Note: the PDK is modified. The flow below ran on IHP SG13G2 with a modified .lib file, in which the cells' delays, pin capacitances and power were randomly rescaled. The results are therefore not those of the original IHP SG13G2. The other PDK files (.lef, .gds, wire RC) are unchanged.

==> config.mk <==
export PLATFORM = ihp-sg13g2
export DESIGN_NAME = row_buffer_sched
export DESIGN_NICKNAME = d
export VERILOG_FILES = /design/src/rtl/row_buffer_sched_pkg.sv /design/src/rtl/row_buffer_sched_ring_ptr.sv /design/src/rtl/row_buffer_sched.sv
export SDC_FILE = /design/constraint.sdc
export NUM_CORES = 1
export LEC_CHECK = 0
export ABC_AREA = 1
export BUFFER_PORTS_ARGS = -buffer_cell sg13g2_buf_1
export CORE_MARGIN = 30
export CORE_UTILIZATION = 35
export DETAILED_ROUTE_END_ITERATION = 8
export LIB_FILES = /design/modified/sg13g2_stdcell_typ_1p20V_25C.lib
export PLACE_DENSITY = 0.56
export SYNTH_ARGS = -nofsm -noshare
export SYNTH_HDL_FRONTEND = slang
export SYNTH_SLANG_ARGS = --single-unit
==> constraint.sdc <==
create_clock -name clk -period 1.1 [get_ports clk]
set_clock_uncertainty 0.15 [all_clocks]
set_input_delay 0.055 -clock clk [delete_from_list [all_inputs] [get_ports clk]]
set_output_delay 0.055 -clock clk [all_outputs]
set_load 0.02 [all_outputs]
==> src/rtl/row_buffer_sched_pkg.sv <==
// Shared types and elaboration-time helpers for the row buffer scheduler.
package row_buffer_sched_pkg;

    typedef enum logic {
        ST_IDLE = 1'b0,
        ST_RUN  = 1'b1
    } state_t;

    // Smallest r with 2**r >= v (0 for v <= 1).
    function automatic int clog2_f(input int v);
        int r;
        r = 0;
        while ((1 << r) < v) r++;
        return r;
    endfunction

    // Index width for n entries, never narrower than one bit.
    function automatic int idx_width_f(input int n);
        return (clog2_f(n) < 1) ? 1 : clog2_f(n);
    endfunction

    // Ceiling division for positive operands.
    function automatic int ceil_div_f(input int a, input int b);
        return (a + b - 1) / b;
    endfunction

endpackage

==> src/rtl/row_buffer_sched_ring_ptr.sv <==
// Wrapping pointer into a ring of MODULUS entries; advances by a fixed STEP.
// MODULUS need not be a power of two.
module mod_ring_ptr #(
    parameter int MODULUS = 4,
    parameter int WIDTH   = 2,
    parameter int STEP    = 1
) (
    input  logic             clk,
    input  logic             rst,
    input  logic             clr,
    input  logic             adv,
    output logic [WIDTH-1:0] ptr
);

    localparam logic [WIDTH:0] MOD_W  = (WIDTH+1)'(MODULUS);
    localparam logic [WIDTH:0] STEP_W = (WIDTH+1)'(STEP);

    logic [WIDTH:0] sum;

    // Next pointer value: one subtraction suffices because STEP < MODULUS.
    always_comb begin
        sum = {1'b0, ptr} + STEP_W;
        if (sum >= MOD_W) sum = sum - MOD_W;
    end

    // Pointer register.
    always_ff @(posedge clk or posedge rst) begin
        if (rst)      ptr <= '0;
        else if (clr) ptr <= '0;
        else if (adv) ptr <= sum[WIDTH-1:0];
    end

endmodule

==> src/rtl/row_buffer_sched.sv <==
// Row buffer scheduler: hands free physical row buffers to a row writer and
// presents K-row sliding windows to a PE, recycling S buffers per advance.
//
// state   | meaning
// IDLE    | no frame; only start is honoured
// RUN     | frame in progress; writer and PE handshakes active
module row_buffer_sched
    import row_buffer_sched_pkg::*;
#(
    parameter int K          = 3,
    parameter int S          = 1,
    parameter int NUM_ROWS   = 56,
    parameter int ROW_WIDTH  = 10,
    localparam int NBUF      = K + S,
    localparam int IDX_WIDTH = idx_width_f(K + S)
) (
    input  logic                 clk,
    input  logic                 rst,
    input  logic                 start,
    output logic                 busy,
    output logic                 wr_ready,
    input  logic                 wr_start,
    output logic [IDX_WIDTH-1:0] wr_buf_idx,
    output logic [ROW_WIDTH-1:0] wr_row,
    input  logic                 wr_done,
    output logic                 win_valid,
    output logic [IDX_WIDTH-1:0] win_base_idx,
    output logic [ROW_WIDTH-1:0] win_row,
    input  logic                 pe_buffer_switch,
    output logic                 frame_done,
    output logic                 err
);

    localparam int OCC_W = clog2_f(NBUF + 1);

    state_t               state, state_next;
    logic [OCC_W-1:0]     occ, occ_next;
    logic                 wr_pend;
    logic                 clr, start_acc, wr_fire, wr_acc, sw_acc, sw_final, sw_adv, err_set;

    assign busy      = (state == ST_RUN);
    assign wr_ready  = busy && !wr_pend && (int'(occ) < NBUF) && (int'(wr_row) < NUM_ROWS);
    assign win_valid = busy && (int'(occ) >= K);

    // State register.
    always_ff @(posedge clk or posedge rst) begin
        if (rst) state <= ST_IDLE;
        else     state <= state_next;
    end

    // Next state and handshake qualification; everything except start is dropped in IDLE.
    always_comb begin
        state_next = state;
        start_acc  = 1'b0;
        wr_fire    = 1'b0;
        wr_acc     = 1'b0;
        sw_acc     = 1'b0;
        sw_final   = 1'b0;
        err_set    = 1'b0;
        unique case (state)
            ST_IDLE: begin
                if (start) begin
                    start_acc  = 1'b1;
                    state_next = ST_RUN;
                end
            end
            ST_RUN: begin
                wr_fire  = wr_start && wr_ready;
                wr_acc   = wr_done && wr_pend;
                sw_acc   = pe_buffer_switch && win_valid;
                sw_final = sw_acc && (int'(win_row) == NUM_ROWS - K);
                err_set  = (wr_start && !wr_ready) || (wr_done && !wr_pend) ||
                           (pe_buffer_switch && !win_valid);
                if (sw_final) state_next = ST_IDLE;
            end
            default: state_next = ST_IDLE;
        endcase
    end

    // A new frame and the end of a frame both return the datapath to row 0.
    assign clr    = start_acc || sw_final;
    assign sw_adv = sw_acc && !sw_final;

    // Occupancy after this cycle's write completion and window release, clamped to 0..NBUF.
    always_comb begin
        int occ_calc;
        occ_calc = int'(occ) + (wr_acc ? 1 : 0) - (sw_adv ? S : 0);
        if (occ_calc < 0)    occ_calc = 0;
        if (occ_calc > NBUF) occ_calc = NBUF;
        occ_next = OCC_W'(occ_calc);
    end

    mod_ring_ptr #(.MODULUS(NBUF), .WIDTH(IDX_WIDTH), .STEP(1)) u_tail (
        .clk (clk),
        .rst (rst),
        .clr (clr),
        .adv (wr_acc),
        .ptr (wr_buf_idx)
    );

    mod_ring_ptr #(.MODULUS(NBUF), .WIDTH(IDX_WIDTH), .STEP(S)) u_head (
        .clk (clk),
        .rst (rst),
        .clr (clr),
        .adv (sw_adv),
        .ptr (win_base_idx)
    );

    // Row counters, occupancy, writer claim, and status flags.
    always_ff @(posedge clk or posedge rst) begin
        if (rst) begin
            occ        <= '0;
            wr_pend    <= 1'b0;
            wr_row     <= '0;
            win_row    <= '0;
            frame_done <= 1'b0;
            err        <= 1'b0;
        end else begin
            frame_done <= sw_final;
            if (start_acc)    err <= 1'b0;
            else if (err_set) err <= 1'b1;
            if (clr) begin
                occ     <= '0;
                wr_pend <= 1'b0;
                wr_row  <= '0;
                win_row <= '0;
            end else begin
                occ <= occ_next;
                if (wr_fire)     wr_pend <= 1'b1;
                else if (wr_acc) wr_pend <= 1'b0;
                if (wr_acc) wr_row  <= wr_row + ROW_WIDTH'(1);
                if (sw_adv) win_row <= win_row + ROW_WIDTH'(S);
            end
        end
    end

endmodule

==> ihp-sg13g2_excerpts/config.mk <==
# Excerpt of ihp-sg13g2/config.mk
# The design's config.mk overrides what is set with ?=.
export DONT_USE_CELLS += \
sg13g2_lgcp_1 \
sg13g2_sighold \
sg13g2_slgcp_1 \
sg13g2_dfrbp_2
export IO_PLACER_V ?= Metal2
export IO_PLACER_H ?= Metal3
export CORE_MARGIN ?= 17.5
export PLACE_DENSITY ?= 0.65
export MIN_ROUTING_LAYER    ?= Metal2
export MAX_ROUTING_LAYER    ?= Metal5
==> ihp-sg13g2_excerpts/tech.lef <==
# Excerpt of ihp-sg13g2/lef/sg13g2_tech.lef
LAYER Metal2
  TYPE ROUTING ;
  DIRECTION VERTICAL ;
  PITCH 0.48 ;
  WIDTH 0.20 ;
END Metal2
LAYER Metal3
  TYPE ROUTING ;
  DIRECTION HORIZONTAL ;
  PITCH 0.42 ;
  WIDTH 0.20 ;
END Metal3
LAYER Metal4
  TYPE ROUTING ;
  DIRECTION VERTICAL ;
  PITCH 0.48 ;
  WIDTH 0.20 ;
END Metal4
LAYER Metal5
  TYPE ROUTING ;
  DIRECTION HORIZONTAL ;
  PITCH 0.42 ;
  WIDTH 0.20 ;
END Metal5
# Excerpt of ihp-sg13g2/lef/sg13g2_stdcell.lef
SITE CoreSite
  CLASS CORE ;
  SIZE 0.48 BY 3.78 ;
END CoreSite
==> ihp-sg13g2_excerpts/setRC.tcl <==
# Excerpt of ihp-sg13g2/setRC.tcl
# Resistance in kohm and capacitance in pF, per um of wire. Final timing uses extracted values instead.
set_layer_rc -layer Metal2 -resistance 2.53519E-03 -capacitance 1.69121E-04
set_layer_rc -layer Metal3 -resistance 1.54329E-03 -capacitance 1.82832E-04
set_layer_rc -layer Metal4 -resistance 6.31424E-04 -capacitance 1.66454E-04
set_layer_rc -layer Metal5 -resistance 6.84051E-04 -capacitance 8.57431E-05
set_wire_rc -signal -resistance 2.07259E-03 -capacitance 1.73072E-04
set_wire_rc -clock -resistance 2.48603E-03 -capacitance 1.44812E-04
==> ihp-sg13g2_excerpts/modified/cells.lib <==
/* Modified .lib (not the original IHP SG13G2 values) */
/* Excerpt of the modified library that the flow read. Cells: for some kinds of gate, the type with
   the most total area after synthesis (run 1). Some cells of the worst setup path after synthesis
   (run 1) are included. Some of that path's arcs have their delay table, with only the index points
   near the path's slews and loads. Further tables are examples, with their first few index points
   only. Everything else is left out. */
/* /design/modified/sg13g2_stdcell_typ_1p20V_25C.lib (modified) */
library (sg13g2_stdcell_typ_1p20V_25C) {
  delay_model : table_lookup;
  capacitive_load_unit (1,pf);
  leakage_power_unit : "1pW";
  time_unit : "1ns";
  voltage_unit : "1V";
  nom_voltage : 1.2;
  power_lut_template (POWER_7x7ds1) {
    variable_1 : input_transition_time;
    variable_2 : total_output_net_capacitance;
  }
  lu_table_template (TIMING_DELAY_7x7ds1) {
    variable_1 : input_net_transition;
    variable_2 : total_output_net_capacitance;
  }
  power_lut_template (passive_POWER_7x1ds1) {
    variable_1 : input_transition_time;
  }
  cell (sg13g2_a21oi_1) {
    area : 9.072;
    cell_leakage_power : 234.678;
    pin (Y) {
      direction : "output";
      function : "!((A1*A2)+B1)";
      timing () {
        related_pin : "A1";
        timing_sense : negative_unate;
        timing_type : combinational;
        cell_rise (TIMING_DELAY_7x7ds1) {
          index_1 ("0.0186, 0.0966, 0.174");
          index_2 ("0.001, 0.0234, 0.039");
          values ( \
            "0.0333062, 0.126879, 0.190803", \
            "0.0515799, 0.149925, 0.214149", \
            "0.061583, 0.169301, 0.234343" \
          );
        }
      }
    }
    pin (A1) {
      direction : "input";
      capacitance : 0.00271253;
    }
    pin (A2) {
      direction : "input";
      capacitance : 0.00274454;
    }
    pin (B1) {
      direction : "input";
      capacitance : 0.00259046;
    }
  }
  cell (sg13g2_and3_1) {
    area : 12.7008;
    cell_leakage_power : 190.661;
    pin (X) {
      direction : "output";
      function : "(A*B*C)";
    }
    pin (A) {
      direction : "input";
      capacitance : 0.00215536;
    }
    pin (B) {
      direction : "input";
      capacitance : 0.00213725;
    }
    pin (C) {
      direction : "input";
      capacitance : 0.00214411;
    }
  }
  cell (sg13g2_and3_2) {
    area : 12.7008;
    pin (X) {
      direction : "output";
      function : "(A*B*C)";
      timing () {
        related_pin : "A";
        timing_sense : positive_unate;
        timing_type : combinational;
        cell_rise (TIMING_DELAY_7x7ds1) {
          index_1 ("0.0186, 0.0966");
          index_2 ("0.001, 0.0468");
          values ( \
            "0.145677, 0.260831", \
            "0.190692, 0.306713" \
          );
        }
      }
    }
    pin (A) {
      direction : "input";
      capacitance : 0.00217129;
    }
    pin (B) {
      direction : "input";
      capacitance : 0.00214537;
    }
    pin (C) {
      direction : "input";
      capacitance : 0.00214866;
    }
  }
  cell (sg13g2_buf_1) {
    area : 7.2576;
    cell_leakage_power : 272.483;
    pin (X) {
      direction : "output";
      function : "A";
      timing () {
        related_pin : "A";
        timing_sense : positive_unate;
        timing_type : combinational;
        cell_rise (TIMING_DELAY_7x7ds1) {
          index_1 ("0.0186, 0.0966, 0.174");
          index_2 ("0.001, 0.0234, 0.039");
          values ( \
            "0.057156, 0.132612, 0.182725", \
            "0.0954204, 0.171612, 0.221806", \
            "0.119356, 0.196396, 0.246494" \
          );
        }
      }
    }
    pin (A) {
      direction : "input";
      capacitance : 0.00233129;
    }
  }
  cell (sg13g2_dfrbpq_1) {
    area : 48.9888;
    cell_leakage_power : 1230.34;
    pin (Q) {
      direction : "output";
      function : "IQ";
      timing () {
        related_pin : "CLK";
        timing_sense : non_unate;
        timing_type : rising_edge;
        cell_rise (TIMING_DELAY_7x7ds1) {
          index_1 ("0.0186, 0.0966");
          index_2 ("0.0234, 0.039");
          values ( \
            "0.225987, 0.270169", \
            "0.264896, 0.309197" \
          );
        }
      }
    }
    pin (CLK) {
      direction : "input";
      capacitance : 0.00224344;
      internal_power () {
        rise_power (passive_POWER_7x1ds1) {
          index_1 ("0.0186, 0.0966, 0.174");
          values ( \
            "0.00817463, 0.00788877, 0.00790831" \
          );
        }
      }
    }
    pin (D) {
      direction : "input";
      capacitance : 0.00114989;
    }
    pin (RESET_B) {
      direction : "input";
      capacitance : 0.00412019;
    }
    ff (IQ,IQN) {
      clear : "RESET_B'";
      clocked_on : "CLK";
      next_state : "D";
    }
  }
  cell (sg13g2_inv_1) {
    area : 5.4432;
    cell_leakage_power : 77.4939;
    pin (Y) {
      direction : "output";
      function : "!(A)";
      timing () {
        related_pin : "A";
        timing_sense : negative_unate;
        timing_type : combinational;
        cell_rise (TIMING_DELAY_7x7ds1) {
          index_1 ("0.0186, 0.0966");
          index_2 ("0.001, 0.0234");
          values ( \
            "0.0150122, 0.0619747", \
            "0.0290784, 0.0929867" \
          );
        }
      }
      internal_power () {
        related_pin : "A";
        rise_power (POWER_7x7ds1) {
          index_1 ("0.0186, 0.0966, 0.174");
          index_2 ("0.001, 0.0234, 0.039");
          values ( \
            "0.00122988, 0.00158155, 0.00157671", \
            "0.00122952, 0.00138579, 0.00144788", \
            "0.00137813, 0.00134067, 0.00137818" \
          );
        }
      }
    }
    pin (A) {
      direction : "input";
      capacitance : 0.0026954;
    }
  }
  cell (sg13g2_nand2_1) {
    area : 7.2576;
    cell_leakage_power : 209.614;
    pin (Y) {
      direction : "output";
      function : "!(A*B)";
    }
    pin (A) {
      direction : "input";
      capacitance : 0.00285707;
    }
    pin (B) {
      direction : "input";
      capacitance : 0.00294834;
    }
  }
  cell (sg13g2_nand2_2) {
    area : 10.8864;
    pin (Y) {
      direction : "output";
      function : "!(A*B)";
      timing () {
        related_pin : "A";
        timing_sense : negative_unate;
        timing_type : combinational;
        cell_fall (TIMING_DELAY_7x7ds1) {
          index_1 ("0.0186, 0.0966, 0.174");
          index_2 ("0.001, 0.0468");
          values ( \
            "0.0283142, 0.131057", \
            "0.0496375, 0.173283", \
            "0.0616686, 0.20996" \
          );
        }
      }
    }
    pin (A) {
      direction : "input";
      capacitance : 0.0055357;
    }
    pin (B) {
      direction : "input";
      capacitance : 0.005656;
    }
  }
  cell (sg13g2_nand3_1) {
    area : 9.072;
    pin (Y) {
      direction : "output";
      function : "!(A*B*C)";
      timing () {
        related_pin : "A";
        timing_sense : negative_unate;
        timing_type : combinational;
        cell_fall (TIMING_DELAY_7x7ds1) {
          index_1 ("0.0966, 0.174, 0.3294");
          index_2 ("0.001, 0.0234, 0.039");
          values ( \
            "0.070809, 0.221423, 0.316887", \
            "0.0873459, 0.257376, 0.354729", \
            "0.110309, 0.317431, 0.424446" \
          );
        }
      }
    }
    pin (A) {
      direction : "input";
      capacitance : 0.00285097;
    }
    pin (B) {
      direction : "input";
      capacitance : 0.0029794;
    }
    pin (C) {
      direction : "input";
      capacitance : 0.00294938;
    }
  }
  cell (sg13g2_nor2_1) {
    area : 7.2576;
    cell_leakage_power : 133.507;
    pin (Y) {
      direction : "output";
      function : "!(A+B)";
      timing () {
        related_pin : "B";
        timing_sense : negative_unate;
        timing_type : combinational;
        cell_fall (TIMING_DELAY_7x7ds1) {
          index_1 ("0.0186, 0.0966, 0.174");
          index_2 ("0.001, 0.0234, 0.039");
          values ( \
            "0.016454, 0.0553055, 0.0811583", \
            "0.0323974, 0.0898357, 0.117893", \
            "0.0409077, 0.115618, 0.148641" \
          );
        }
      }
      internal_power () {
        related_pin : "B";
        rise_power (POWER_7x7ds1) {
          index_1 ("0.0186, 0.0966, 0.174");
          index_2 ("0.001, 0.0234");
          values ( \
            "0.00163174, 0.00193694", \
            "0.00157081, 0.00175191", \
            "0.00168337, 0.00173576" \
          );
        }
      }
    }
    pin (A) {
      direction : "input";
      capacitance : 0.00261498;
    }
    pin (B) {
      direction : "input";
      capacitance : 0.00251039;
    }
  }
  cell (sg13g2_nor2_2) {
    area : 10.8864;
    pin (Y) {
      direction : "output";
      function : "!(A+B)";
      timing () {
        related_pin : "B";
        timing_sense : negative_unate;
        timing_type : combinational;
        cell_rise (TIMING_DELAY_7x7ds1) {
          index_1 ("0.0186, 0.0966");
          index_2 ("0.001, 0.0234, 0.039");
          values ( \
            "0.0232957, 0.0744879, 0.108731", \
            "0.0386887, 0.0999315, 0.134944" \
          );
        }
      }
    }
    pin (A) {
      direction : "input";
      capacitance : 0.00499086;
    }
    pin (B) {
      direction : "input";
      capacitance : 0.00481972;
    }
  }
  cell (sg13g2_o21ai_1) {
    area : 9.072;
    cell_leakage_power : 249.481;
    pin (Y) {
      direction : "output";
      function : "!((A1+A2)*B1)";
      timing () {
        related_pin : "A1";
        timing_sense : negative_unate;
        timing_type : combinational;
        cell_rise (TIMING_DELAY_7x7ds1) {
          index_1 ("0.0186, 0.0966, 0.174");
          index_2 ("0.001, 0.0234, 0.039");
          values ( \
            "0.0862255, 0.288479, 0.426969", \
            "0.122999, 0.330281, 0.469137", \
            "0.14691, 0.366057, 0.505421" \
          );
        }
      }
    }
    pin (A1) {
      direction : "input";
      capacitance : 0.00343898;
    }
    pin (A2) {
      direction : "input";
      capacitance : 0.00340741;
    }
    pin (B1) {
      direction : "input";
      capacitance : 0.00327382;
    }
  }
  cell (sg13g2_xnor2_1) {
    area : 14.5152;
    cell_leakage_power : 313.575;
    pin (Y) {
      direction : "output";
      function : "!(A^B)";
      timing () {
        related_pin : "A";
        timing_sense : non_unate;
        timing_type : combinational;
        cell_rise (TIMING_DELAY_7x7ds1) {
          index_1 ("0.0186, 0.0966, 0.174");
          index_2 ("0.001, 0.0234, 0.039");
          values ( \
            "0.0440608, 0.150996, 0.223841", \
            "0.0663696, 0.177052, 0.250192", \
            "0.0802282, 0.199557, 0.273329" \
          );
        }
      }
    }
    pin (A) {
      direction : "input";
      capacitance : 0.00528448;
    }
    pin (B) {
      direction : "input";
      capacitance : 0.00478301;
    }
  }
}
# results with the modified .lib
# ---- Word-level counts from Yosys, hierarchy flattened
# Index checks and enable logic that the tools add are counted.
dict set report word_totals {
  regBits 31
  latchBits 0
  ramBits 0
  rom_bits 0
  output_inout_bits 29
  memories 0
}
dict set report classes {
  n_addsub 8
  n_mul 0
  div_mod_pow 0
  order_cmp 7
  n_eq_ne 1
  n_shift 0
  mux 29
  bitwise 1
  n_reduce_logical 23
}
# cell n
set ops {}
lappend ops {{2-to-1 mux 10 bit} 4}
lappend ops {{> comparator 32 x 4 -> 1 bit (second input constant)} 1}
lappend ops {{2-to-1 mux 32 bit} 1}
lappend ops {{adder 10 x 1 -> 10 bit (second input constant)} 2}
lappend ops {{2-to-1 mux 1 bit} 15}
lappend ops {{logical AND 1 bit} 12}
lappend ops {{2-to-1 mux 2 bit} 6}
lappend ops {{equality test 10 x 7 -> 1 bit (second input constant)} 1}
lappend ops {{< comparator 10 x 6 -> 1 bit (second input constant)} 1}
lappend ops {{adder 2 x 1 -> 3 bit (second input constant)} 2}
lappend ops {{greater-or-equal comparator 3 bit (second input constant)} 2}
lappend ops {{2-to-1 mux 3 bit} 2}
lappend ops {{nonzero test 2 bit} 3}
lappend ops {{< comparator 5 x 1 -> 1 bit (second input constant)} 1}
lappend ops {{subtractor 4 x 1 -> 5 bit} 1}
lappend ops {{adder 3 x 1 -> 4 bit} 1}
lappend ops {{logical NOT 1 bit} 4}
lappend ops {{subtractor 2 x 1 -> 2 bit (second input constant)} 2}
lappend ops {{greater-or-equal comparator 3 x 2 -> 1 bit (second input constant)} 1}
lappend ops {{logical OR 1 bit} 3}
lappend ops {{< comparator 3 bit (second input constant)} 1}
lappend ops {{nonzero test 3 bit} 1}
lappend ops {{case mux 1 bit (2 select lines)} 1}
lappend ops {{inverter 1 bit} 1}

# ---- Depth between registers and ports, before layout
# Gate-level depths: netlist (run 1).
dict set report depth {
  ltp_word 14
  depth_mapped 14
}

# ---- Cells and area by module
# Synthesis (run 1) repeated with hierarchy kept, for this count alone.
dict set report hier_totals {
  hier_cells 200
  hier_area_um2 2959.2
}
# mod n_inst cells_per_inst area_per_inst_um2 seq_area_each_um2
set modules_own_cells {}
lappend modules_own_cells {row_buffer_sched 1 180 2596.3 1322.7}
lappend modules_own_cells {mod_ring_ptr 2 10 181.4 98.0}

# ---- Worst setup path before layout (run 1)
# Ideal clock, no wire load.
dict set report synth_path {
  kind {flip-flop to flip-flop}
  from {register state (netlist: busy)}
  to {register wr_row[9]}
  setup_ps 124
  arrival_time_ps 979
  t_required_ps 826
  slack_ps -153
  stages_incl_launch_ff 10
  n_path_buf 0
  synth_period_minus_slack_ps 1253
  path_cell_list {dfrbpq_1 nand3_1 nor2_2 nand2_2 nor2_2 and3_2 nand2_2 nor2_2 nor2_1 nor3_2}
}
dict set report synth_between {
  elab_chain_cells 6
  elab_cells_between_ends 9
  classes_between {4 x mux; 5 x reduce/logical}
}
# element line_no
set synth_rtl {}
lappend synth_rtl {{from (decl)} row_buffer_sched.sv:36} ;# state_t state, state_next;
lappend synth_rtl {{from (signal assigned)} row_buffer_sched.sv:48} ;# else state <= state_next;
lappend synth_rtl {{logical AND 1 bit} row_buffer_sched.sv:43} ;# assign win_valid = busy && (int'(occ) >= K);
lappend synth_rtl {{logical AND 1 bit} row_buffer_sched.sv:70} ;# sw_acc = pe_buffer_switch && win_valid;
lappend synth_rtl {{logical AND 1 bit} row_buffer_sched.sv:71} ;# sw_final = sw_acc && (int'(win_row) == NUM_ROWS - K);
lappend synth_rtl {{2-to-1 mux 1 bit} row_buffer_sched.sv:60} ;# unique case (state)
lappend synth_rtl {{logical OR 1 bit} row_buffer_sched.sv:81} ;# assign clr = start_acc || sw_final;
lappend synth_rtl {{2-to-1 mux 10 bit or nonzero test 2 bit (tied branches)} --}
lappend synth_rtl {{to (signal assigned)} row_buffer_sched.sv:131} ;# if (wr_acc) wr_row <= wr_row + ROW_WIDTH'(1);
lappend synth_rtl {{to (decl)} row_buffer_sched.sv:24} ;# output logic [ROW_WIDTH-1:0] wr_row,
# Several ways; a longest one is shown, not always the timed one.
# A chain may end at the register's enable or synchronous reset.

# ---- Final worst setup path (run 1)
dict set report layout_path {
  from {register state (netlist: busy)}
  to {output wr_ready}
}
dict set report layout_between {
  elab_chain_cells 3
}
# element line_no
set layout_rtl {}
lappend layout_rtl {{logical AND 1 bit (3 in a row)} row_buffer_sched.sv:42} ;# assign wr_ready = busy && !wr_pend && (int'(occ) < NBUF) && (int'(wr_row) < NUM_ROWS);
lappend layout_rtl {{to (decl)} row_buffer_sched.sv:21} ;# output logic wr_ready,
# Every way passes these cells.

# ---- Cells and area after synthesis (run 1), for the excerpt's cell types
# cell n total_area_um2
set synth_cell_usage {}
lappend synth_cell_usage {dfrbpq_1 31 1518.7}
lappend synth_cell_usage {nor2_1 43 312.1}
lappend synth_cell_usage {inv_1 40 217.7}
lappend synth_cell_usage {xnor2_1 7 101.6}
lappend synth_cell_usage {a21oi_1 8 72.6}
lappend synth_cell_usage {nand2_1 6 43.5}
lappend synth_cell_usage {nor2_2 4 43.5}
lappend synth_cell_usage {and3_1 3 38.1}
lappend synth_cell_usage {nand3_1 4 36.3}
lappend synth_cell_usage {nand2_2 2 21.8}
lappend synth_cell_usage {buf_1 2 14.5}
lappend synth_cell_usage {and3_2 1 12.7}
lappend synth_cell_usage {o21ai_1 1 9.1}
lappend synth_cell_usage {{other types (9)} 45 460.6}
lappend synth_cell_usage {total 197 2902.8}

# ---- Worst setup path after synthesis (run 1), arc by arc
# Ideal clock, no wire load.
dict set report synth_path_start {
  kind {flip-flop to flip-flop}
  launch_clock_arrival_ns 0.0000
}
# cell arc edges input_slew_ns load_pF cell_delay_ns out_arrival_ns
set synth_arcs {}
lappend synth_arcs {dfrbpq_1 CLK->Q rise->rise 0.0000 0.0282 0.2303 0.2303}
lappend synth_arcs {nand3_1 A->Y rise->fall 0.1248 0.0176 0.1939 0.4242}
lappend synth_arcs {nor2_2 A->Y fall->rise 0.1790 0.0108 0.0847 0.5089}
lappend synth_arcs {nand2_2 A->Y rise->fall 0.0590 0.0073 0.0551 0.5640}
lappend synth_arcs {nor2_2 B->Y fall->rise 0.0481 0.0101 0.0514 0.6154}
lappend synth_arcs {and3_2 A->X rise->rise 0.0478 0.0108 0.1872 0.8026}
lappend synth_arcs {nand2_2 A->Y rise->fall 0.0653 0.0098 0.0631 0.8657}
lappend synth_arcs {nor2_2 B->Y fall->rise 0.0547 0.0075 0.0467 0.9124}
lappend synth_arcs {nor2_1 B->Y rise->fall 0.0412 0.0046 0.0283 0.9406}
lappend synth_arcs {nor3_2 C->Y fall->rise 0.0337 0.0011 0.0386 0.9792}
dict set report synth_capture {
  arrival_time_ns 0.9792
  t_required_ns 0.8262
  slack_ns -0.1530
}

# results with the modified .lib
==> out/qor.txt, run 1 <==
outcome = finished with violations
failing checks = setup timing
fmax = 0.860 GHz
Comb power frac = 0.365
PwrDens = 783 mW/mm^2
Worst Setup Start Kind = register
most common cell in the netlist = nor2_1
DR WL/cell = 19.6 um
synth cell count leaders = nor2_1 (43), inv_1 (40), dfrbpq_1 (31), nor3_1 (21), nor2b_1 (9)
synthesized area = 0.00290 mm^2
drt first pass iters = 4
cells after synthesis = 197
max_cap viols = 0
Switching Fraction = 0.316
n_taps = 0
hpwl dp = 4700 um
drt initial violations = 62
Die H = 151 um
crit-path max cell delay = 0.21 ns
remaining antenna violation count = 0
Slew HR = 0.901
initial antenna violation count = 0
number of buffers created by CTS = 9
WP data required = 0.89 ns
Global Route Usage Sum = 0.0381
synthesized flop and latch total = 31
Setup WS pre-CTS = -0.0598 ns
Syn-to-layout area delta = 42.1%
max-fanout violation count = 0
first-pass GRT wire length = 9280 um
Max clock buf depth = 2
top cells by area, synth = dfrbpq_1 (52%), nor2_1 (11%), inv_1 (7.5%)
fin worst setup slack = -0.0633 ns
critical path type = reg -> out
fin cells = 311
IO Pins = 35
final hold viol count = 0
crit path cell chain = inv_2 -> buf_8 -> nor3_2 -> and3_2 -> buf_8
RePlAce Congestion = 0.499
worst-path cell with the longest stage delay = dfrbpq_2
Critical Path Sink Type = output port
crit-path max FO = 4
grt total ovfl = 0
max-slew violations = 0
Initial Util = 0.353
Sw Pwr = 0.00102 W
clk root buf = buf_4
clock latency on the worst-skew pair = 0.26 ns
htree depth = 3
Yosys top cell area share = 0.523
pin count of the biggest net entering global routing = 9
sequential group share of total power = 0.456
CTS Sinks = 31
Worst-Margin Slew = 0.247 ns
Die ar. = 0.0228 mm^2
Synth Flop Type = dfrbpq_1
most repeated library cell on the critical path = buf_8
CORE AREA = 0.00823 mm^2
FP Rows = 24
Pleak = 442 nW
critical path arrival = 0.96 ns
final net count = 312
routed via count = 1,504
Synth cell types = 22
maximum VDD drop = 5.55 mV
CP Buf/Inv Count = 3
Synth Area per Inst = 14.7 um^2
routed wire length = 6090 um
vias per cell = 4.84
worst min path class = in -> reg
vias in the first global route = 1,508
share of layout cells above drive strength 1 = 0.251
sequential fraction of the synthesis area = 0.523
Power Total = 0.00323 W
period utilization = 1.06
Reg clk slew, reported paths = 0.05 ns
Placed Instances = 279
unrepaired setup endpoints after global routing = yes
cell taking the most area after synthesis = dfrbpq_1
Residual DRC = 0
diodes inserted = 0
clock power share = 0.178
TritonCTS clock tree = built
Synthesized Nets = 203
final setup violation count = 7
Die X = 151 um
min cycle time layout = 1.16 ns
IO buf count = 34
Crit path max-delay family = simple AND/OR/NAND/NOR gates
Fin Setup TNS = -0.241 ns
YS warnings = 1
P_int = 0.00221 W
-- state kept, by name, indices dropped and copies added (netlist names) --
signal      count
wr_row         10
u_tail.ptr      2
u_head.ptr      2
occ             3
busy            1
err             1
frame_done      1
wr_pend         1
win_row        10
-- cell families (layout without fill, tap and decap cells) --
| logic type | count (synthesis) | after routing | share of synthesized area |
|---|---|---|---|
| flip-flops | 31 | 31 | 0.523 |
| buffers and inverters | 42 | 156 | 0.0800 |
| AND/OR/NAND/NOR | 101 | 101 | 0.306 |
| XOR/XNOR | 8 | 8 | 0.0400 |
| AO/OA/AOI/OAI | 15 | 15 | 0.0506 |
-- layer usage --
metal	up-vias	routed length, um	part of all wire	GRT usage
Metal5	-	0	0	0
Metal4	0	63	0.010	0
Metal3	15	2370	0.39	0.0556
Metal2	620	3660	0.60	0.102
Metal1	869	-	-	-
-- power by group through the flow --
| stage | logic [W] | registers, W | clock network, W |
|---|---|---|---|
| 2_1_floorplan | 0.000483 | 0.00160 | 0 |
| 3_3_place_gp | 0.000974 | 0.00148 | 0 |
| 3_5_place_dp | 0.000976 | 0.00148 | 0 |
| 4_1_cts | 0.00108 | 0.00147 | 0.000597 |
| 5_1_grt | 0.00132 | 0.00149 | 0.000640 |
| 6_report | 0.00118 | 0.00147 | 0.000576 |
-- worst paths after layout --
kind	from	endpoint	slack [ns]	cells after the start
worst min register to register	err	err	0.13	2
worst max register to register	busy	occ[0]	-0.05	13
min in group asynchronous	rst	win_row[7]	0.37	3
worst max-delay path	busy	wr_ready	-0.06	5
max in group asynchronous	rst	win_row[3]	0.09	4
worst min-delay path	wr_done	wr_row[3]	0.01	6
-- what timing repair did --
item,in CTS,in global routing
pin swaps,6,7
setup buffers,4,7
gates resized for setup,18,30
hold buffers,5,0
setup endpoints to repair,9,28
hold endpoints to repair,6,0
-- cell usage in the layout (no fill, tap or decap), drive strengths merged, types with 4 or more instances in the layout --
cell         instances
dfrbpq              31
nand2                8
dlygate4sd3          5
nor2                47
nor3                25
a21oi                8
buf                111
xnor2                7
nor2b               10
and3                 4
inv                 40
nand3                4
a22oi                6
-- final cells by class --
class	instances	area (um^2)
clock buffer	16	181
multi-input combinational	124	1290
inverter	40	232
sequential	31	1530
timing repair buffer	100	894
fill	501	4100
-- per-stage QoR --
step / util / hold slack [ns] / instance area (um^2)
3_5_place_dp: 0.434 / 0.102 / 3570
6_report: 0.501 / 0.0141 / 4130
4_1_cts: 0.480 / 0.000906 / 3950
2_1_floorplan: - / -0.00267 / 2940
3_3_place_gp: 0.434 / 0.0839 / 3570
5_1_grt: 0.501 / 0.0271 / 4130
-- tightest hold or removal path: stages --
cell     delay (ns)
buf_1          0.07
nand3_1        0.07
nor2_2         0.03
buf_1          0.08
nor2_1         0.05
nor3_1         0.03
No activity file was read; power rests on OpenSTA's default activity.
==> run 2, diff against run 1 <==
- ABC_AREA: 1 -> 0
- SYNTH_HIERARCHICAL: not set -> 1
# results with the modified .lib
==> out/qor.txt, run 2 <==
worst reg-to-reg setup slack = -0.14 ns (-0.09 ns)
Crit path max-delay family = buffers and inverters
sequential fraction of the synthesis area = 0.504 (-0.0189)
Die H = 153 um (+1.1%)
crit-path max cell delay = 0.19 ns (-0.02 ns)
fin cells = 287 (-7.7%)
worst-path cell with the longest stage delay = dfrbpq_1
failing checks = setup timing
crit-path max FO = 8 (+4)
Reg clk slew, reported paths = 0.04 ns (about the same)
first-pass GRT wire length = 9750 um (+5.0%)
Yosys top cell area share = 0.504 (-0.0189)
FP Rows = 24 (unchanged)
CP Buf/Inv Count = 2 (-1)
WP data required = 1.09 ns (+0.20 ns)
post-layout util = 0.489 (-0.0126)
Worst-Margin Slew = 0.213 ns (-0.0339 ns)
clk root buf = buf_4
Placed Instances = 258 (-7.5%)
max-fanout violation count = 0 (unchanged)
Global Route Usage Sum = 0.0374 (-0.000661)
Synth Flop Type = dfrbpq_1
drt first pass iters = 4 (unchanged)
Pleak = 455 nW (+3.0%)
IO buf count = 34 (unchanged)
top cells by area, synth = dfrbpq_1 (50%), nor2_1 (8.0%), xnor2_1 (5.3%)
max_cap viols = 0 (unchanged)
number of buffers created by CTS = 9 (unchanged)
htree depth = 3 (unchanged)
pin count of the biggest net entering global routing = 9 (unchanged)
min cycle time layout = 1.24 ns (+0.0718 ns)
worst min path class = in -> reg
crit path cell chain = and2_2 -> nand4_1 -> o21ai_1 -> buf_2 -> buf_8 -> nor2_1
remaining antenna violation count = 0 (unchanged)
vias per cell = 5.06 (+4.5%)
Die X = 153 um (+1.1%)
Critical Path Sink Type = register
CTS Sinks = 31 (unchanged)
Syn-to-layout area delta = 35.7%
clock latency on the worst-skew pair = 0.26 ns (about the same)
routed via count = 1,451 (-3.5%)
outcome = finished with violations
hpwl dp = 4870 um (+3.7%)
Synth Area per Inst = 16.4 um^2 (+11%)
Worst Setup Start Kind = register
Setup WS pre-CTS = -0.157 ns (-0.0976 ns)
period utilization = 1.12 (+0.0653)
synth cell count leaders = nor2_1 (33), dfrbpq_1 (31), nand2_1 (14), inv_1 (13)
commonest non-fill, non-tap cell in the layout = buf_1
unrepaired setup endpoints after global routing = yes
Synthesized Nets = 190 (-6.4%)
final hold viol count = 0 (unchanged)
final setup violation count = 30 (+23)
vias in the first global route = 1,567 (+3.9%)
share of layout cells above drive strength 1 = 0.220 (-0.0313)
fin worst setup slack = -0.135 ns (-0.0718 ns)
n_taps = 0 (unchanged)
fmax = 0.810 GHz (-5.8%)
critical path type = reg -> reg
Initial Util = 0.360 (+0.00751)
critical path arrival = 1.23 ns (+0.27 ns)
Die ar. = 0.0233 mm^2 (+2.2%)
synthesized flop and latch total = 31 (unchanged)
maximum VDD drop = 5.39 mV (-2.9%)
PwrDens = 960 mW/mm^2 (+23%)
initial antenna violation count = 0 (unchanged)
Max clock buf depth = 2 (unchanged)
cell taking the most area after synthesis = dfrbpq_1
RePlAce Congestion = 0.499 (-0.10%)
most common cell in the netlist = nor2_1
Residual DRC = 0 (unchanged)
cells after synthesis = 184 (-6.6%)
Synth cell types = 28 (+27%)
grt total ovfl = 0 (unchanged)
synthesized area = 0.00301 mm^2 (+3.8%)
DR WL/cell = 22.0 um (+12%)
drt initial violations = 43 (-31%)
Slew HR = 0.915 (+0.0135)
routed wire length = 6310 um (+3.6%)
most frequent cells in the layout = buf_1 (71), dfrbpq_1 (28), nor2_1 (23), buf_2 (16), nand2_1 (13)
TritonCTS clock tree = built
max-slew violations = 0 (unchanged)
CORE AREA = 0.00836 mm^2 (+1.6%)
filler cell count in the final layout = 526 (+5.0%)
final net count = 289 (-7.4%)
diodes inserted = 0 (unchanged)
YS warnings = 5 (+4)
IO Pins = 35 (unchanged)
Largest regs = win_row: 10 flops, wr_row: 10 flops, occ: 3 flops
run 2: cell count changes in the layout (fill, tap and decap cells not counted), moves of 7 or more:
cell     previous run  this run
inv_1              34        11
buf_1              90        71
buf_2               5        16
nand2_1             2        13
xor2_1              1        11
nor2_2             19        10
nor3_1             16         7
nor3_2              9         2
run 2: report_power, final:
| group | internal (W) | total, W | switching (W) |
|---|---|---|---|
| Combinational | 0.000765 | 0.00172 | 0.000956 |
| Sequential | 0.00150 | 0.00163 | 0.000130 |
| Clock | 0.000308 | 0.000568 | 0.000259 |
| Total | 0.00258 | 0.00392 | 0.00135 |
run 2: routing by layer:
metal,vias to the layer above,global-route usage,wire [um]
Metal1,834,-,-
Metal2,606,0.0911,3510
Metal3,9,0.0618,2750
Metal4,2,0,45
Metal5,-,0,6
run 2: layout make-up:
| cell class | instances | area, um^2 | share of cell area |
|---|---|---|---|
| Clock buffer | 15 | 174 | 0.0426 |
| Inverter | 13 | 78.0 | 0.0191 |
| Timing Repair Buffer | 94 | 885 | 0.217 |
| Sequential cell | 31 | 1520 | 0.373 |
| Multi-Input combinational cell | 134 | 1420 | 0.349 |
run 2: timing repair:
item / 4_1_cts / 5_1_grt
hold buffers: 4 / 0
pin swaps: 16 / 5
resized for setup: 22 / 21
endpoints found under the hold margin: 13 / 0
setup buffers: 9 / 1
endpoints found under the setup margin: 31 / 33
run 2: worst register-to-register path: cells and delay by family (launching register included):
kind / cells / stage delay (ns)
buffers and inverters: 2 / 0.31
AND/OR/NAND/NOR: 3 / 0.30
flip-flops: 1 / 0.19
AO/OA/AOI/OAI: 1 / 0.18
run 2: stage by stage:
| step | area, um^2 | setup TNS (ns) | total power [W] | hold WS (ns) |
|---|---|---|---|---|
| 2_1_floorplan | 3020 | -3.68 | 0.00251 | -0.00882 |
| 3_3_place_gp | 3550 | -2.84 | 0.00307 | 0.105 |
| 3_5_place_dp | 3550 | -3.20 | 0.00307 | 0.0916 |
| 4_1_cts | 3970 | -3.50 | 0.00381 | 0.0146 |
| 5_1_grt | 4090 | -6.03 | 0.00422 | 0.0368 |
| 6_report | 4090 | -3.36 | 0.00392 | 0.0420 |
run 2: cells by family (layout without fill, tap and decap cells):
kind of cell | count (synthesis) | count (layout) | share of synthesized area
mux | 2 | 2 | 0.0120
simple gates | 90 | 90 | 0.254
buf+inv | 19 | 122 | 0.0542
flops | 31 | 31 | 0.504
compound gates | 20 | 20 | 0.0693
xor+xnor | 22 | 22 | 0.106
run 2: path summary, 6_finish.rpt:
kind | startpoint | to | cells past startpoint
hold reg to reg | u_tail/ptr[0] | u_tail/ptr[0] | 2
max in group asynchronous | rst | wr_row[9] | 4
setup / recovery | win_row[5] | win_row[2] | 6
setup reg to reg | win_row[5] | win_row[2] | 6
min in group asynchronous | rst | u_head/ptr[0] | 3
hold / removal | pe_buffer_switch | err | 5
==> run 3, diff against run 2 <==
- CORE_UTILIZATION: 35 -> 50
- PLACE_DENSITY: 0.56 -> 0.76
# results with the modified .lib
==> out/qor.txt, run 3 (synthesis gave the netlist of run 2 again) <==
CTS Sinks = 31 (unchanged)
maximum VDD drop = 11.2 mV (+110%)
DR WL/cell = 22.5 um (+2.4%)
share of layout cells above drive strength 1 = 0.200 (-0.0195)
Die ar. = 0.0189 mm^2 (-19%)
drt initial violations = 93 (+120%)
period utilization = 1.22 (+0.102)
failing checks = setup timing
initial antenna violation count = 0 (unchanged)
dpl cell area = 0.00358 mm^2 (+0.66%)
worst min path class = in -> reg
drt first pass iters = 4 (unchanged)
n_taps = 0 (unchanged)
Initial Util = 0.516 (+0.155)
routed via count = 1,625 (+12%)
diodes inserted = 0 (unchanged)
Fin Setup TNS = -6.04 ns (-2.67 ns)
FP Rows = 20 (-17%)
Max clock buf depth = 2 (unchanged)
final hold viol count = 0 (unchanged)
final setup violation count = 32 (+6.7%)
vias per cell = 5.42 (+7.1%)
routed wire length = 6760 um (+7.0%)
outcome = finished with violations
Power Total = 0.00399 W (+1.6%)
Global Route Usage Sum = 0.0493 (+0.0119)
pin count of the biggest net entering global routing = 9 (unchanged)
critical path arrival = 1.34 ns (+0.11 ns)
Worst-Margin Slew = 0.234 ns (+0.0203 ns)
Largest regs = win_row: 10 flops, wr_row: 10 flops, occ: 3 flops
CORE AREA = 0.00584 mm^2 (-30%)
hold slack final = 0.0608 ns (+0.0188 ns)
Critical Path Sink Type = register
Worst Setup Start Kind = register
number of buffers created by CTS = 9 (unchanged)
commonest non-fill, non-tap cell in the layout = buf_1
grt total ovfl = 0 (unchanged)
Syn-to-layout area delta = 39.5%
hpwl dp = 4790 um (-1.6%)
most frequent cells in the layout = buf_1 (87), dfrbpq_1 (28), nor2_1 (21), nand2_1 (13), nor2_2 (12)
max-slew violations = 0 (unchanged)
fin worst setup slack = -0.247 ns (-0.112 ns)
TritonCTS clock tree = built
Die X = 138 um (-9.9%)
Slew HR = 0.907 (-0.00811)
vias in the first global route = 1,653 (+5.5%)
PwrDens = 949 mW/mm^2 (-1.1%)
Reg clk slew, reported paths = 0.04 ns (about the same)
unrepaired setup endpoints after global routing = yes
Pleak = 235 nW (-48%)
IO Pins = 35 (unchanged)
max_cap viols = 0 (unchanged)
min cycle time layout = 1.35 ns (+0.112 ns)
RePlAce Congestion = 0.516 (+3.4%)
critical path type = reg -> reg
final net count = 302 (+4.5%)
filler cell count in the final layout = 269 (-49%)
final instance area = 0.00420 mm^2 (+2.8%)
max-fanout violation count = 0 (unchanged)
Die H = 138 um (-9.9%)
htree depth = 3 (unchanged)
first-pass GRT wire length = 10,600 um (+8.9%)
clk root buf = buf_4
crit-path max FO = 8 (unchanged)
post-layout util = 0.719 (+0.230)
IO buf count = 34 (unchanged)
remaining antenna violation count = 0 (unchanged)
Residual DRC = 0 (unchanged)
fmax = 0.742 GHz (-8.3%)
clock latency on the worst-skew pair = 0.26 ns (about the same)
WP data required = 1.09 ns (about the same)
-- run 3: path summary, 6_finish.rpt --
path,depth (start not counted),endpoint,slack (ns),startpoint
hold reg to reg,2,u_tail/ptr[0],0.17,u_tail/ptr[0]
max in group asynchronous,4,err,0.09,rst
hold / removal,5,err,0.06,pe_buffer_switch
min in group asynchronous,3,u_tail/ptr[1],0.31,rst
setup / recovery,6,win_row[4],-0.25,busy
setup reg to reg,6,win_row[4],-0.25,busy
-- run 3: worst max-delay path, stage by stage (launching register included) --
cell and delay (ns):
dfrbpq_2 0.20, and2_1 0.15, nand4_1 0.13, o21ai_1 0.25, buf_2 0.22, buf_8 0.12, nor2_2 0.02
-- run 3: layer usage --
layer | wire length [um] | global-route usage | part of all wire | vias up
Metal2 | 3940 | 0.134 | 0.58 | 710
Metal1 | - | - | - | 867
Metal3 | 2590 | 0.0706 | 0.38 | 48
Metal4 | 226 | 0 | 0.033 | 0
Metal5 | 0 | 0 | 0 | -
-- run 3: cell type report --
cell class	count	area, um^2	share of cell area
clock buffer	15	174	0.0415
sequential	31	1520	0.363
timing repair buffer	107	1000	0.239
multi-input combinational	134	1420	0.338
inverter	13	78.0	0.0186
-- run 3: stage by stage --
step	instances	setup slack [ns]
after floorplan	184	-0.226
after global placement	262	-0.146
after detailed placement	262	-0.192
after CTS	296	-0.191
after global routing	300	-0.322
final	300	-0.247
-- run 3: report_power, final --
group          total [W]  switching, W  internal (W)
Sequential       0.00164      0.000139       0.00150
Clock           0.000563      0.000255      0.000308
Combinational    0.00178       0.00100      0.000777
-- run 3: timing repair --
action,4_1_cts,5_1_grt
hold endpoints to repair,11,0
endpoints found under the setup margin,31,35
setup buffers,15,6
pin swaps,22,11
resized for setup,30,15
hold buffers,4,0
gates cloned,0,0
